**src/rtl/simple_adapter_pkg.sv**
```systemverilog
// -----------------------------------------------------------------------------
// simple_adapter_pkg
//   Definitions shared by the n->2n packer and the 2n->n unpacker.
//   - adapter_state_e : FSM state encoding (IDLE / HI / LO)
//   - UPPER_FIRST     : word ordering on the narrow side; the upper half of a
//                       wide word travels first.
// -----------------------------------------------------------------------------
package simple_adapter_pkg;

    typedef enum logic [1:0] {
        ST_IDLE = 2'd0,
        ST_HI   = 2'd1,
        ST_LO   = 2'd2
    } adapter_state_e;

    localparam bit UPPER_FIRST = 1'b1;

endpackage

```
**src/rtl/simple_unpacker.sv**
```systemverilog
// -----------------------------------------------------------------------------
// simple_unpacker
//   Splits each 2n-bit input word into two n-bit output words, upper half
//   first, with valid/ready handshakes on both sides. Frame boundaries ride on
//   din_last / dout_last; dout_last marks the second (final) half of a word.
//
// Optional build macro: SIMPLE_UNPACKER_HALF_LAST_EN
//   Adds input din_half. A word with din_last=1 and din_half=1 emits only its
//   upper half, flagged dout_last=1 (odd-length frames).
//
// Ports
//   clk        in   clock, all logic on rising edge
//   rstn       in   synchronous reset, active-low
//   din_vld    in   input word valid
//   din_rdy    out  input accepted this cycle (combinational)
//   din_last   in   input word is last of frame
//   din_half   in   (macro only) emit upper half only
//   din        in   {first_word, second_word}, 2*WIDTH_DIN bits
//   dout_vld   out  output word valid (registered)
//   dout_rdy   in   sink accepts output this cycle
//   dout_last  out  output word is last of frame (registered)
//   dout       out  output word (registered)
//
// state | meaning
// IDLE  | output register empty
// HI    | dout shows the first (upper) half
// LO    | dout shows the second (lower) half
// -----------------------------------------------------------------------------
module simple_unpacker
    import simple_adapter_pkg::*;
#(
    parameter int WIDTH_DIN = 8
) (
    input  logic                   clk,
    input  logic                   rstn,
    input  logic                   din_vld,
    output logic                   din_rdy,
    input  logic                   din_last,
`ifdef SIMPLE_UNPACKER_HALF_LAST_EN
    input  logic                   din_half,
`endif
    input  logic [2*WIDTH_DIN-1:0] din,
    output logic                   dout_vld,
    input  logic                   dout_rdy,
    output logic                   dout_last,
    output logic [WIDTH_DIN-1:0]   dout
);

    adapter_state_e       state_q, state_d;
    logic [WIDTH_DIN-1:0] dout_q, dout_d;
    logic                 dout_vld_q, dout_vld_d;
    logic                 dout_last_q, dout_last_d;
    logic [WIDTH_DIN-1:0] lo_hold_q, lo_hold_d;
    logic                 last_hold_q, last_hold_d;
`ifdef SIMPLE_UNPACKER_HALF_LAST_EN
    logic                 half_hold_q, half_hold_d;
`endif

    logic [WIDTH_DIN-1:0] first_word;
    logic [WIDTH_DIN-1:0] second_word;
    logic                 word_done;
    logic                 in_xfer;
    logic                 half_only;

    assign first_word  = UPPER_FIRST ? din[2*WIDTH_DIN-1:WIDTH_DIN] : din[WIDTH_DIN-1:0];
    assign second_word = UPPER_FIRST ? din[WIDTH_DIN-1:0] : din[2*WIDTH_DIN-1:WIDTH_DIN];

`ifdef SIMPLE_UNPACKER_HALF_LAST_EN
    assign half_only = din_last && din_half;
`else
    assign half_only = 1'b0;
`endif

    // word_done: the output register is empty, or its final word for the
    // current input leaves this cycle, so a new input word may be loaded.
    always_comb begin
        word_done = 1'b0;
        case (state_q)
            ST_IDLE: word_done = 1'b1;
            ST_LO:   word_done = dout_rdy;
`ifdef SIMPLE_UNPACKER_HALF_LAST_EN
            ST_HI:   word_done = dout_rdy && half_hold_q;
`endif
            default: word_done = 1'b0;
        endcase
    end

    assign din_rdy = word_done;
    assign in_xfer = din_vld && word_done;

    always_comb begin
        state_d     = state_q;
        dout_d      = dout_q;
        dout_vld_d  = dout_vld_q;
        dout_last_d = dout_last_q;
        lo_hold_d   = lo_hold_q;
        last_hold_d = last_hold_q;
`ifdef SIMPLE_UNPACKER_HALF_LAST_EN
        half_hold_d = half_hold_q;
`endif

        if (word_done) begin
            if (in_xfer) begin
                state_d     = ST_HI;
                dout_d      = first_word;
                lo_hold_d   = second_word;
                last_hold_d = din_last;
                dout_vld_d  = 1'b1;
                dout_last_d = half_only;
`ifdef SIMPLE_UNPACKER_HALF_LAST_EN
                half_hold_d = half_only;
`endif
            end else begin
                state_d     = ST_IDLE;
                dout_vld_d  = 1'b0;
                dout_last_d = 1'b0;
            end
        end else if (state_q == ST_HI && dout_rdy) begin
            state_d     = ST_LO;
            dout_d      = lo_hold_q;
            dout_last_d = last_hold_q;
        end
    end

    always_ff @(posedge clk) begin
        if (!rstn) begin
            state_q     <= ST_IDLE;
            dout_q      <= '0;
            dout_vld_q  <= 1'b0;
            dout_last_q <= 1'b0;
            lo_hold_q   <= '0;
            last_hold_q <= 1'b0;
`ifdef SIMPLE_UNPACKER_HALF_LAST_EN
            half_hold_q <= 1'b0;
`endif
        end else begin
            state_q     <= state_d;
            dout_q      <= dout_d;
            dout_vld_q  <= dout_vld_d;
            dout_last_q <= dout_last_d;
            lo_hold_q   <= lo_hold_d;
            last_hold_q <= last_hold_d;
`ifdef SIMPLE_UNPACKER_HALF_LAST_EN
            half_hold_q <= half_hold_d;
`endif
        end
    end

    assign dout      = dout_q;
    assign dout_vld  = dout_vld_q;
    assign dout_last = dout_last_q;

endmodule
```
**config.mk**
```make
export PLATFORM = ihp-sg13g2
export DESIGN_NAME = simple_unpacker
export DESIGN_NICKNAME = d
export VERILOG_FILES = /design/src/rtl/simple_adapter_pkg.sv /design/src/rtl/simple_unpacker.sv
export SDC_FILE = /design/constraint.sdc
export NUM_CORES = 1
export LEC_CHECK = 0
export BUFFER_PORTS_ARGS = -buffer_cell sg13g2_buf_4
export CORE_MARGIN = 20
export CORE_UTILIZATION = 47
export DETAILED_ROUTE_END_ITERATION = 10
export PLACE_DENSITY = 0.76
export SETUP_SLACK_MARGIN = 0.5
export SYNTH_ARGS = -nofsm -noshare
export SYNTH_HDL_FRONTEND = slang
export SYNTH_SLANG_ARGS = --single-unit
```
**constraint.sdc**
```tcl
create_clock -name clk -period 1 [get_ports clk]
set_input_delay 0.05 -clock clk [delete_from_list [all_inputs] [get_ports clk]]
set_output_delay 0.05 -clock clk [all_outputs]
set_load 0.01 [all_outputs]
```
Word-level counts from Yosys, hierarchy flattened --
Index checks and enable logic that the tools add are counted.
Word-level totals: register bits 21, logic and storage cells 25
Cells by class: eq/ne operators 3, multiplexer cells 8, bitwise operators 1, reduce and logical (&&, ||, !) cells 7
Operator list (count):
- $mux 8 | 3
- $mux 2 | 2
- $reduce_and 2->1 | 2
- $eq 2x1->1 const B | 1
- $eq 2x2->1 const B | 1
- $logic_and 1x1->1 | 2
- $logic_not 2->1 | 1
- $mux 1 | 2
- $ne 2x1->1 const B | 1
- $pmux 1 s2 | 1
- $reduce_bool 2->1 | 1
- $reduce_or 2->1 | 1
- $not 1->1 | 1

Depth between registers and ports, before layout --
Gate-level depths: netlist (run 1).
depth in word-level cells 5, depth in mapped cells 7

Worst setup path before layout (run 1) --
Ideal clock, no wire load.
path type register to register, start register state_q[0], end register dout_q[5], in the netlist dout[5], library setup time 0.118 ns, arrival time 0.840 ns, data required time 0.882 ns, setup slack 0.042 ns, cell stages (with the launch flop) 8, clock period less this slack 0.958 ns, cell sequence dfrbpq_1 -> buf_8 -> mux2_1 -> a22oi_1 -> buf_2 -> buf_8 -> nand3b_1 -> and3_1
On the way: cells in the longest elaborated chain, start to end 5
RTL lines:
- start, declared | line simple_unpacker.sv:49 | adapter_state_e state_q, state_d;
- start signal, assigned | line simple_unpacker.sv:137 | state_q <= state_d;
- $eq 2x2->1 / $logic_not 2->1 (equally long branches) | line simple_unpacker.sv:78 | case (state_q)
- $pmux 1 s2 | line simple_unpacker.sv:78
- $logic_and 1x1->1 | line simple_unpacker.sv:89 | assign in_xfer = din_vld && word_done;
- $ne 2x1->1 (no source line)
- $reduce_and 2->1 (no source line)
- end signal, assigned | line simple_unpacker.sv:138 | dout_q <= dout_d;
- end, declared | line simple_unpacker.sv:50 | logic [WIDTH_DIN-1:0] dout_q, dout_d;
Several ways; a longest one is shown, not always the timed one. A chain may end at the register's enable or synchronous reset.

Worst setup path after layout (run 1) --
start register state_q[0], end register lo_hold_q[7]
On the way: cells in the longest elaborated chain, start to end 4
RTL lines:
- $eq 2x2->1 / $logic_not 2->1 (equally long branches) | line simple_unpacker.sv:78
- $pmux 1 s2 (*) | line simple_unpacker.sv:78
- $logic_and 1x1->1 | line simple_unpacker.sv:89
- $reduce_and 2->1 (no source line) (*)
- end signal, assigned | line simple_unpacker.sv:141 | lo_hold_q <= lo_hold_d;
- end, declared | line simple_unpacker.sv:53 | logic [WIDTH_DIN-1:0] lo_hold_q, lo_hold_d;
Every way passes the cells marked *; elsewhere a longest branch is shown, timed or not.

==> reports/results.txt, run 1 <==
RSZ-0062 raised after global routing -> yes
Setup Skew -> 0.00666 ns
Clock Tree Buf Depth -> 2
Core area -> 3920 um^2
Share of layout cells above drive strength 1 -> 0.339
Fin area -> 2880 um^2
Worst-path cell chain -> buf_1 > nor2b_2 > and2_2 > buf_8 > mux2_1 > and2_1
Critical Path AT -> 1.03 ns
Mean Syn Cell Area -> 17.9 um^2
Largest net degree at the start of global routing -> 9
Htree depth -> 2
CTS tree -> done
Multiplexer share of the synthesized area -> 0.0905
Hpwl dp -> 3.22 mm
Post-synthesis sequential area ratio -> 0.513
Status -> finished clean
DRC viols -> 0
Leakage power total -> 87.4 nW
Total gr overflow -> 0
Die area -> 11100 um^2
Wirelength, routed -> 4.06 mm
Synth cell count leaders -> dfrbpq_1 (21), o21ai_1 (11), and2_1 (10), mux2_1 (10), nand2b_1 (9)
CP max FO -> 7
Max-slew headroom -> 0.940
Initial Util -> 0.512
Slowest cell on the critical path -> dfrbpq_2
Vias in the first global route -> 976
Cts bufs inserted -> 5
Wire length on Metal2 -> 2.41 mm
IO Port Bufs -> 31
GP Congestion -> 0.492
Placed Area -> 2630 um^2
Routed wl Metal4 -> 38 um
First-pass GRT wire length -> 6.30 mm
Max-fanout violation count -> 0
Setup crit end kind -> flop
CP peak stage delay -> 0.21 ns
Antenna violations before repair -> 0
Synth area leader -> dfrbpq_1
Register bit total from synthesis -> 21
Final Hold Violating Endpoints -> 0
Post-Syn Instances -> 112
Post-DR wirelength/cell -> 22.2 um
Metal3 Wirelength -> 1.61 mm
Layout area overhead -> 43.7%
Yosys Warn Count -> 1
Tapcells -> 0
Fillers -> 188
Max-cap viol count -> 0
Die W -> 105 um
DRT Pass-1 Iters -> 4
Synth Flop Type -> dfrbpq_1
Layout Nets -> 203
Worst-path clk slew -> 0.07 ns
Top Ports -> 32
Antenna Nets Post-Route -> 0
Max Freq -> 1050 MHz
Antenna cells -> 0
Top cells by area, synth -> dfrbpq_1 (51%), mux2_1 (9.0%), and3_1 (5.1%)
Pwr dens -> 660 nW/um^2
Clock Root Buffer -> buf_2
Critical path type -> reg2reg
Worst hold-check path type -> in2reg
Largest family of logic cells by synthesized area -> simple AND/OR/NAND/NOR gates
XOR/XNOR Fraction of Synth Area -> 0
Setup violators final -> 0
Area of the mapped netlist -> 2000 um^2
Via Count -> 913
Max-slew violation count -> 0
Simple-Gate Fraction of Synth Area -> 0.256
Cell variety after synth -> 19
Peak VDD IR -> 5.24 mV
Crit share post-route -> 0.950
Clock sink total -> 21
Worst EP required -> 1.08 ns
Compound-gate portion of the synthesized area -> 0.0778
Cell row count -> 16
Share of the synthesized area in the top cell type -> 0.513
Setup TNS -> 0 ns
GRT Util Overall -> 0.0533
DIE HEIGHT -> 105 um
Latest clock arrival within the worst-skew pair -> 0.19 ns
Slew @ Worst Pin -> 0.150 ns
Initial DRC count -> 51
Final min period -> 0.950 ns
Avg Vias per Cell -> 4.99
Critical Path Source Type -> flop
Count leader, synth -> dfrbpq_1
-- flip-flops by register name (all words and copies together), names as in the netlist --
name,count
dout,8
lo_hold_q,8
state_q,2
dout_last,1
dout_vld,1
last_hold_q,1
-- repair_timing --
action | 4_1_cts | 5_1_grt
pin swaps | 1 | 1
hold endpoints to repair | 0 | 0
hold buffers | 0 | 0
setup buffers | 6 | 3
setup endpoints to repair | 32 | 32
resized for setup | 21 | 9
-- kinds of logic after synthesis --
kind of cell           Yosys count
AO/OA/AOI/OAI                   17
other                            1
buffers and inverters           12
flip-flops                      21
multiplexers                    10
AND/OR/NAND/NOR                 51
-- report_power, final --
| part | internal (mW) | switching (mW) |
|---|---|---|
| Combinational | 0.232 | 0.128 |
| Clock | 0.109 | 0.179 |
| Sequential | 1.22 | 0.0318 |
| Total | 1.56 | 0.339 |
-- final timing paths --
| kind | startpoint | to | slack (ns) | cells after the start |
|---|---|---|---|---|
| max | state_q[0] | lo_hold_q[7] | 0.05 | 6 |
| min | rstn | last_hold_q | 0.02 | 2 |
| max reg2reg | state_q[0] | lo_hold_q[7] | 0.05 | 6 |
| min reg2reg | last_hold_q | dout_last | 0.34 | 2 |
-- cell type report --
cell class / instances / area [um^2] / area share
multi-input combinational: 78 / 878 / 0.305
inverter: 3 / 18.1 / 0.00630
timing repair buffer: 52 / 724 / 0.251
sequential: 21 / 1050 / 0.363
clock inverter: 3 / 16.3 / 0.00567
tie: 21 / 152 / 0.0529
clock buffer: 5 / 45.4 / 0.0157
-- critical path: cells and delay by family (launching register included) --
kind | cells | cell delay, ns
flip-flops | 1 | 0.21
buffers and inverters | 2 | 0.18
multiplexers | 1 | 0.15
AND/OR/NAND/NOR | 3 | 0.30
-- layer usage --
metal | track usage | vias to the layer above | part of all wire
Metal2 | 0.145 | 389 | 0.59
Metal5 | 0 | - | 0
Metal1 | - | 518 | -
Metal4 | 0 | 0 | 0.0094
Metal3 | 0.0770 | 6 | 0.40
-- placed cells by master, fill, tap and decap left out, types with 2 or more instances in the layout --
cell type and count:
a21oi_1 3, a21oi_2 2, and2_1 9, and3_1 8, buf_1 13, buf_2 10
buf_4 24, buf_8 10, dfrbpq_1 11, dfrbpq_2 10, inv_1 5, mux2_1 10
nand2b_1 9, nand3_1 8, nand3b_1 8, nor2_1 2, nor2b_2 2, o21ai_1 11
tiehi 21
-- stage by stage --
stage / power, mW / util / instances / setup WS, ns / hold WS (ns)
after global routing: 1.97 / 0.735 / 183 / 0.00800 / 0.00725
after CTS: 1.89 / 0.721 / 180 / 0.0642 / 0.0186
after detailed placement: 1.56 / 0.670 / 166 / 0.0150 / 0.223
after floorplan: 1.44 / - / 132 / 0.0500 / 0.171
after global placement: 1.55 / 0.670 / 166 / 0.0499 / 0.222
final: 1.90 / 0.735 / 183 / 0.0503 / 0.0208
(Power assumes the default switching activity.)
==> run 2, diff against run 1 <==
--- a/config.mk
+++ b/config.mk
@@ -10,6 +10,7 @@
 export CORE_UTILIZATION = 47
 export DETAILED_ROUTE_END_ITERATION = 10
 export PLACE_DENSITY = 0.76
+export REMOVE_ABC_BUFFERS = 1
 export SETUP_SLACK_MARGIN = 0.5
 export SYNTH_ARGS = -nofsm -noshare
 export SYNTH_HDL_FRONTEND = slang
==> run 2 against run 1 <==
Against the previous run:
- global-route usage is 0.067 points higher
- clock-buffer cell count stayed put
- sequential power barely moved
- via count grew 1.9%
- power increased by 0.58%
- largest power group unchanged
==> reports/results.txt, run 2 (synthesis results as in run 1) <==
GR Metal2 Demand/Resource -> 0.155 (+0.00940)
Latest clock arrival within the worst-skew pair -> 0.20 ns (about the same)
DRT Pass-1 Iters -> 4 (unchanged)
RSZ-0062 raised after global routing -> yes
Critical Path Source Type -> flop
Setup crit end kind -> flop
Total gr overflow -> 0 (unchanged)
CTS tree -> done
Antenna Nets Post-Route -> 0 (unchanged)
Tapcells -> 0 (unchanged)
Clock sink total -> 21 (unchanged)
Core area -> 3920 um^2 (unchanged)
CP max FO -> 8 (+1)
Wire length on Metal2 -> 2.24 mm (-7.1%)
Htree depth -> 2 (unchanged)
Critical path type -> reg2reg
Setup violators final -> 0 (unchanged)
First-pass GRT wire length -> 6.29 mm (-0.24%)
Delay-heaviest family, CP -> simple AND/OR/NAND/NOR gates
Worst-path cell chain -> mux2_1 > a22oi_1 > buf_2 > nand3b_1 > and3_1
Initial DRC count -> 60 (+18%)
Layout Nets -> 204 (+0.49%)
Critical Path AT -> 1.04 ns (about the same)
Avg Vias per Cell -> 5.05 (+1.3%)
Max-slew violation count -> 0 (unchanged)
Max-slew headroom -> 0.942 (+0.00164)
Setup WS post-layout -> 0.0451 ns (-0.00513 ns)
IO Port Bufs -> 31 (unchanged)
Hold path depth -> 3 (+1)
Pwr dens -> 658 nW/um^2 (-0.24%)
Buf/Inv on CP -> 1 (-1)
Status -> finished clean
Largest net degree at the start of global routing -> 9 (unchanged)
Grt Metal3 use -> 0.0724 (-0.00465)
Cell row count -> 16 (unchanged)
Fin Hold WS -> 0.0457 ns (+0.0249 ns)
GRT Util Overall -> 0.0540 (+0.000670)
DIE HEIGHT -> 105 um (unchanged)
Worst EP required -> 1.09 ns (about the same)
Wirelength, routed -> 3.84 mm (-5.6%)
GR Util Metal4 -> 0 (unchanged)
Final min period -> 0.955 ns (+0.00513 ns)
Antenna cells -> 0 (unchanged)
CP peak stage delay -> 0.22 ns (about the same)
GP Congestion -> 0.492 (unchanged)
Worst hold-check path type -> in2reg
Share of layout cells above drive strength 1 -> 0.321 (-0.0181)
Clock Root Buffer -> buf_2
Max-fanout violation count -> 0 (unchanged)
Cts bufs inserted -> 5 (unchanged)
Worst Reg-to-Reg Cells -> 5 (-1)
Post-DR wirelength/cell -> 20.8 um (-6.1%)
Vias in the first global route -> 981 (+0.51%)
Die area -> 11100 um^2 (unchanged)
Most common cell after layout, fill and taps aside -> buf_4
DRC viols -> 0 (unchanged)
Placed Area -> 2600 um^2 (-0.97%)
Max-cap viol count -> 0 (unchanged)
WP depth -> 5 (-1)
Metal3 Wirelength -> 1.51 mm (-6.2%)
Final Hold Violating Endpoints -> 0 (unchanged)
Hpwl dp -> 3.08 mm (-4.3%)
Routed wl Metal4 -> 83 um (+120%)
Top Ports -> 32 (unchanged)
Most frequent cells in the layout -> buf_4 (23), tiehi (21), buf_1 (13), buf_8 (12)
Leakage power total -> 88.7 nW (+1.5%)
Max Freq -> 1050 MHz (-0.54%)
Layout area overhead -> 44.9%
Peak VDD IR -> 5.30 mV (+1.2%)
Pre-CTS WS -> -0.00206 ns (-0.0171 ns)
Clock Tree Buf Depth -> 2 (unchanged)
Fin area -> 2900 um^2 (+0.82%)
Setup Skew -> 0.00272 ns (-0.00394 ns)
GRT Max-Usage Layer -> Metal2
Worst-path clk slew -> 0.06 ns (about the same)
Die W -> 105 um (unchanged)
Initial Util -> 0.512 (unchanged)
Via Count -> 930 (+1.9%)
Slowest cell on the critical path -> dfrbpq_2
Antenna violations before repair -> 0 (unchanged)
Slew @ Worst Pin -> 0.146 ns (-0.00410 ns)
Crit share post-route -> 0.955 (+0.00513)
-- run 2: metrics by stage --
step	instances	utilization	power, mW	TNS, ns
floorplan	123	-	1.41	-1.73
global placement	165	0.663	1.55	0
detailed placement	165	0.663	1.56	-0.00206
CTS	181	0.725	1.91	0
global route	184	0.741	1.99	-0.0641
finish	184	0.741	1.91	0
-- run 2: where the power goes --
group          switching (mW)  internal, mW
registers              0.0316          1.22
clock network           0.180         0.109
logic                   0.125         0.244
-- run 2: worst paths after layout --
path	start	end	slack (ns)
setup / recovery	state_q[0]	dout[3]	0.05
hold / removal	din_vld	state_q[0]	0.05
setup reg to reg	state_q[0]	dout[3]	0.05
hold reg to reg	last_hold_q	dout_last	0.34
-- run 2: cell type report --
type | instances | area (um^2)
inverters | 3 | 18.1
multi-input cells | 78 | 860
tie cells | 21 | 152
clock buffers | 5 | 45.4
clock inverters | 3 | 16.3
repair buffers | 53 | 764
fillers | 170 | 1010
flip-flops and latches | 21 | 1050
-- run 2: worst register-to-register path: cells and delay by family, from the launching register on --
family	cells	stage delay, ns
and+or+nand+nor	2	0.23
buffers and inverters	1	0.15
AOI/OAI and AO/OA	1	0.10
DFF	1	0.22
muxes	1	0.16
-- run 2: metal layers --
metal	up-vias	part of all wire
Metal1	520	-
Metal2	397	0.58
Metal3	13	0.39
Metal4	0	0.022
Metal5	-	0
-- run 2: timing repair --
| item | 4_1_cts | 5_1_grt |
|---|---|---|
| setup buffers | 8 | 2 |
| resized for setup | 24 | 8 |
| hold buffers | 0 | 1 |
| endpoints found under the setup margin | 32 | 32 |
| hold endpoints to repair | 0 | 3 |
| pin swaps | 5 | 2 |
==> run 3, diff against run 2 <==
--- a/config.mk
+++ b/config.mk
@@ -6,10 +6,10 @@
 export NUM_CORES = 1
 export LEC_CHECK = 0
 export BUFFER_PORTS_ARGS = -buffer_cell sg13g2_buf_4
-export CORE_MARGIN = 20
-export CORE_UTILIZATION = 47
+export CORE_AREA = 20 20 83 86
 export DETAILED_ROUTE_END_ITERATION = 10
-export PLACE_DENSITY = 0.76
+export DIE_AREA = 0 0 103 106
+export PLACE_DENSITY = 0.79
 export REMOVE_ABC_BUFFERS = 1
 export SETUP_SLACK_MARGIN = 0.5
 export SYNTH_ARGS = -nofsm -noshare
==> constraint.sdc (replaced) <==
create_clock -name clk -period 1.1 [get_ports clk]
set_input_delay 0.055 -clock clk [delete_from_list [all_inputs] [get_ports clk]]
set_output_delay 0.055 -clock clk [all_outputs]
set_load 0.01 [all_outputs]
==> run 3 against run 2 <==
Against the previous run:
- final area fell by 3.7%
- first-iteration DRC count fell by 48%
- via count rose by 1.6%
- critical path depth did not move
- die area fell by 1.6%
- critical endpoint is now dout[4]
- highest routed layer is now Metal5
==> reports/results.txt, run 3 (synthesis results as in run 1) <==
Share of layout cells above drive strength 1 -> 0.283 (-0.0380)
Via Count -> 945 (+1.6%)
Status -> finished clean
Largest net degree at the start of global routing -> 9 (unchanged)
Critical path type -> reg2reg
Initial Util -> 0.531 (+0.0197)
Die area -> 10900 um^2 (-1.6%)
Max-slew headroom -> 0.939 (-0.00312)
Antenna cells -> 0 (unchanged)
Layout area overhead -> 39.5%
Critical R2R Capture -> dout[4]
Total gr overflow -> 0 (unchanged)
Worst hold-check path type -> in2reg
Post-DR wirelength/cell -> 22.1 um (+5.9%)
Setup Skew -> 0.0123 ns (+0.00960 ns)
CP max FO -> 8 (unchanged)
DRT Pass-1 Iters -> 4 (unchanged)
Worst-path clk slew -> 0.07 ns (about the same)
Leakage power total -> 83.0 nW (-6.4%)
Critical Path Source Type -> flop
Pwr dens -> 606 nW/um^2 (-7.9%)
Worst EP required -> 1.17 ns (+0.08 ns)
Worst Reg-to-Reg Cells -> 5 (unchanged)
First-pass GRT wire length -> 6.18 mm (-1.6%)
Antenna Nets Post-Route -> 0 (unchanged)
Tapcells -> 0 (unchanged)
Max-fanout violation count -> 0 (unchanged)
Wirelength, routed -> 4.06 mm (+5.9%)
Worst setup path endpoint -> dout[4]
Setup crit end kind -> flop
Max Freq -> 1010 MHz (-3.1%)
Slew @ Worst Pin -> 0.154 ns (+0.00783 ns)
Layout Nets -> 204 (unchanged)
Max-slew violation count -> 0 (unchanged)
CTS tree -> done
Initial DRC count -> 31 (-48%)
Htree depth -> 2 (unchanged)
IO Port Bufs -> 31 (unchanged)
Worst R2R Setup Slack -> 0.11 ns (+0.07 ns)
Latest clock arrival within the worst-skew pair -> 0.20 ns (about the same)
DIE HEIGHT -> 106 um (+0.66%)
Core Util, Final -> 0.741 (about the same)
DRC viols -> 0 (unchanged)
Final min period -> 0.985 ns (+0.0306 ns)
Die W -> 103 um (-2.2%)
RSZ-0062 raised after global routing -> yes
Vias in the first global route -> 926 (-5.6%)
Avg Vias per Cell -> 5.14 (+1.6%)
Setup TNS -> 0 ns (unchanged)
Setup violators final -> 0 (unchanged)
Cts bufs inserted -> 5 (unchanged)
Clock Tree Buf Depth -> 2 (unchanged)
Final Total Pwr -> 1.70 mW (-11%)
Setup WS post-layout -> 0.115 ns (+0.0694 ns)
GP Congestion -> 0.492 (about the same)
Pre-CTS WS -> 0.0582 ns (+0.0603 ns)
Peak VDD IR -> 3.96 mV (-25%)
Antenna violations before repair -> 0 (unchanged)
Crit share post-route -> 0.896 (-0.0590)
Max-cap viol count -> 0 (unchanged)
Hpwl dp -> 3.18 mm (+3.4%)
Critical Path AT -> 1.06 ns (+0.02 ns)
Reg2reg start -> state_q[0]
Cell row count -> 16 (unchanged)
Critical Path Start -> state_q[0]
Final Hold Violating Endpoints -> 0 (unchanged)
Clock sink total -> 21 (unchanged)
GRT Util Overall -> 0.0541 (+0.000151)
Top Ports -> 32 (unchanged)
Most frequent cells in the layout -> buf_4 (32), tiehi (21), dfrbpq_1 (16), buf_1 (14), o21ai_1 (11)
Clock Root Buffer -> buf_2
Core area -> 3770 um^2 (-3.7%)
Most common cell after layout, fill and taps aside -> buf_4
## run 3: how the worst min path moves through the flow
stage / startpoint / end / slack (ns) / depth (start not counted)
after floorplan: rstn / last_hold_q / 0.14 / 1
after global placement: rstn / lo_hold_q[5] / 0.22 / 2
after detailed placement: rstn / lo_hold_q[3] / 0.23 / 2
after CTS: rstn / lo_hold_q[3] / 0.01 / 2
after global routing: din_vld / state_q[0] / 0.02 / 3
final: din_vld / state_q[0] / 0.05 / 3
## run 3: power breakdown
group	internal, mW	switching (mW)
Clock	0.0991	0.167
Combinational	0.187	0.115
Sequential	1.10	0.0236
## run 3: layout make-up
type	instances	area, um^2
Clock inverter	3	16.3
Sequential cell	21	1040
Inverter	3	18.1
Clock buffer	5	45.4
Fill cell	158	976
Tie cell	21	152
Timing Repair Buffer	53	666
Multi-Input combinational cell	78	862
## run 3: timing repair
action | in CTS | in global routing
hold endpoints to repair | 0 | 3
gates resized for setup | 10 | 7
setup buffers | 8 | 3
setup endpoints to repair | 21 | 29
hold buffers | 0 | 1
pin swaps | 6 | 1
## run 3: critical path: stages, from the launching register on
cell      delay [ns]
dfrbpq_2        0.23
mux2_1          0.16
a22oi_1         0.11
buf_2           0.14
nand3b_1        0.09
and3_1          0.12
## run 3: stage by stage
step / area [um^2] / instances / hold slack, ns
6_report: 2800 / 184 / 0.0486
3_3_place_gp: 2580 / 164 / 0.220
3_5_place_dp: 2580 / 164 / 0.226
2_1_floorplan: 2050 / 123 / 0.142
5_1_grt: 2800 / 184 / 0.0234
4_1_cts: 2740 / 180 / 0.0100
## run 3: metal layers
metal | vias to the layer above | share of wire | routed length [um] | global-route usage
Metal2 | 394 | 0.59 | 2380 | 0.160
Metal4 | 2 | 0.038 | 154 | 0
Metal5 | - | 0.0069 | 28 | 0
Metal3 | 27 | 0.37 | 1490 | 0.0708
Metal1 | 522 | - | - | -
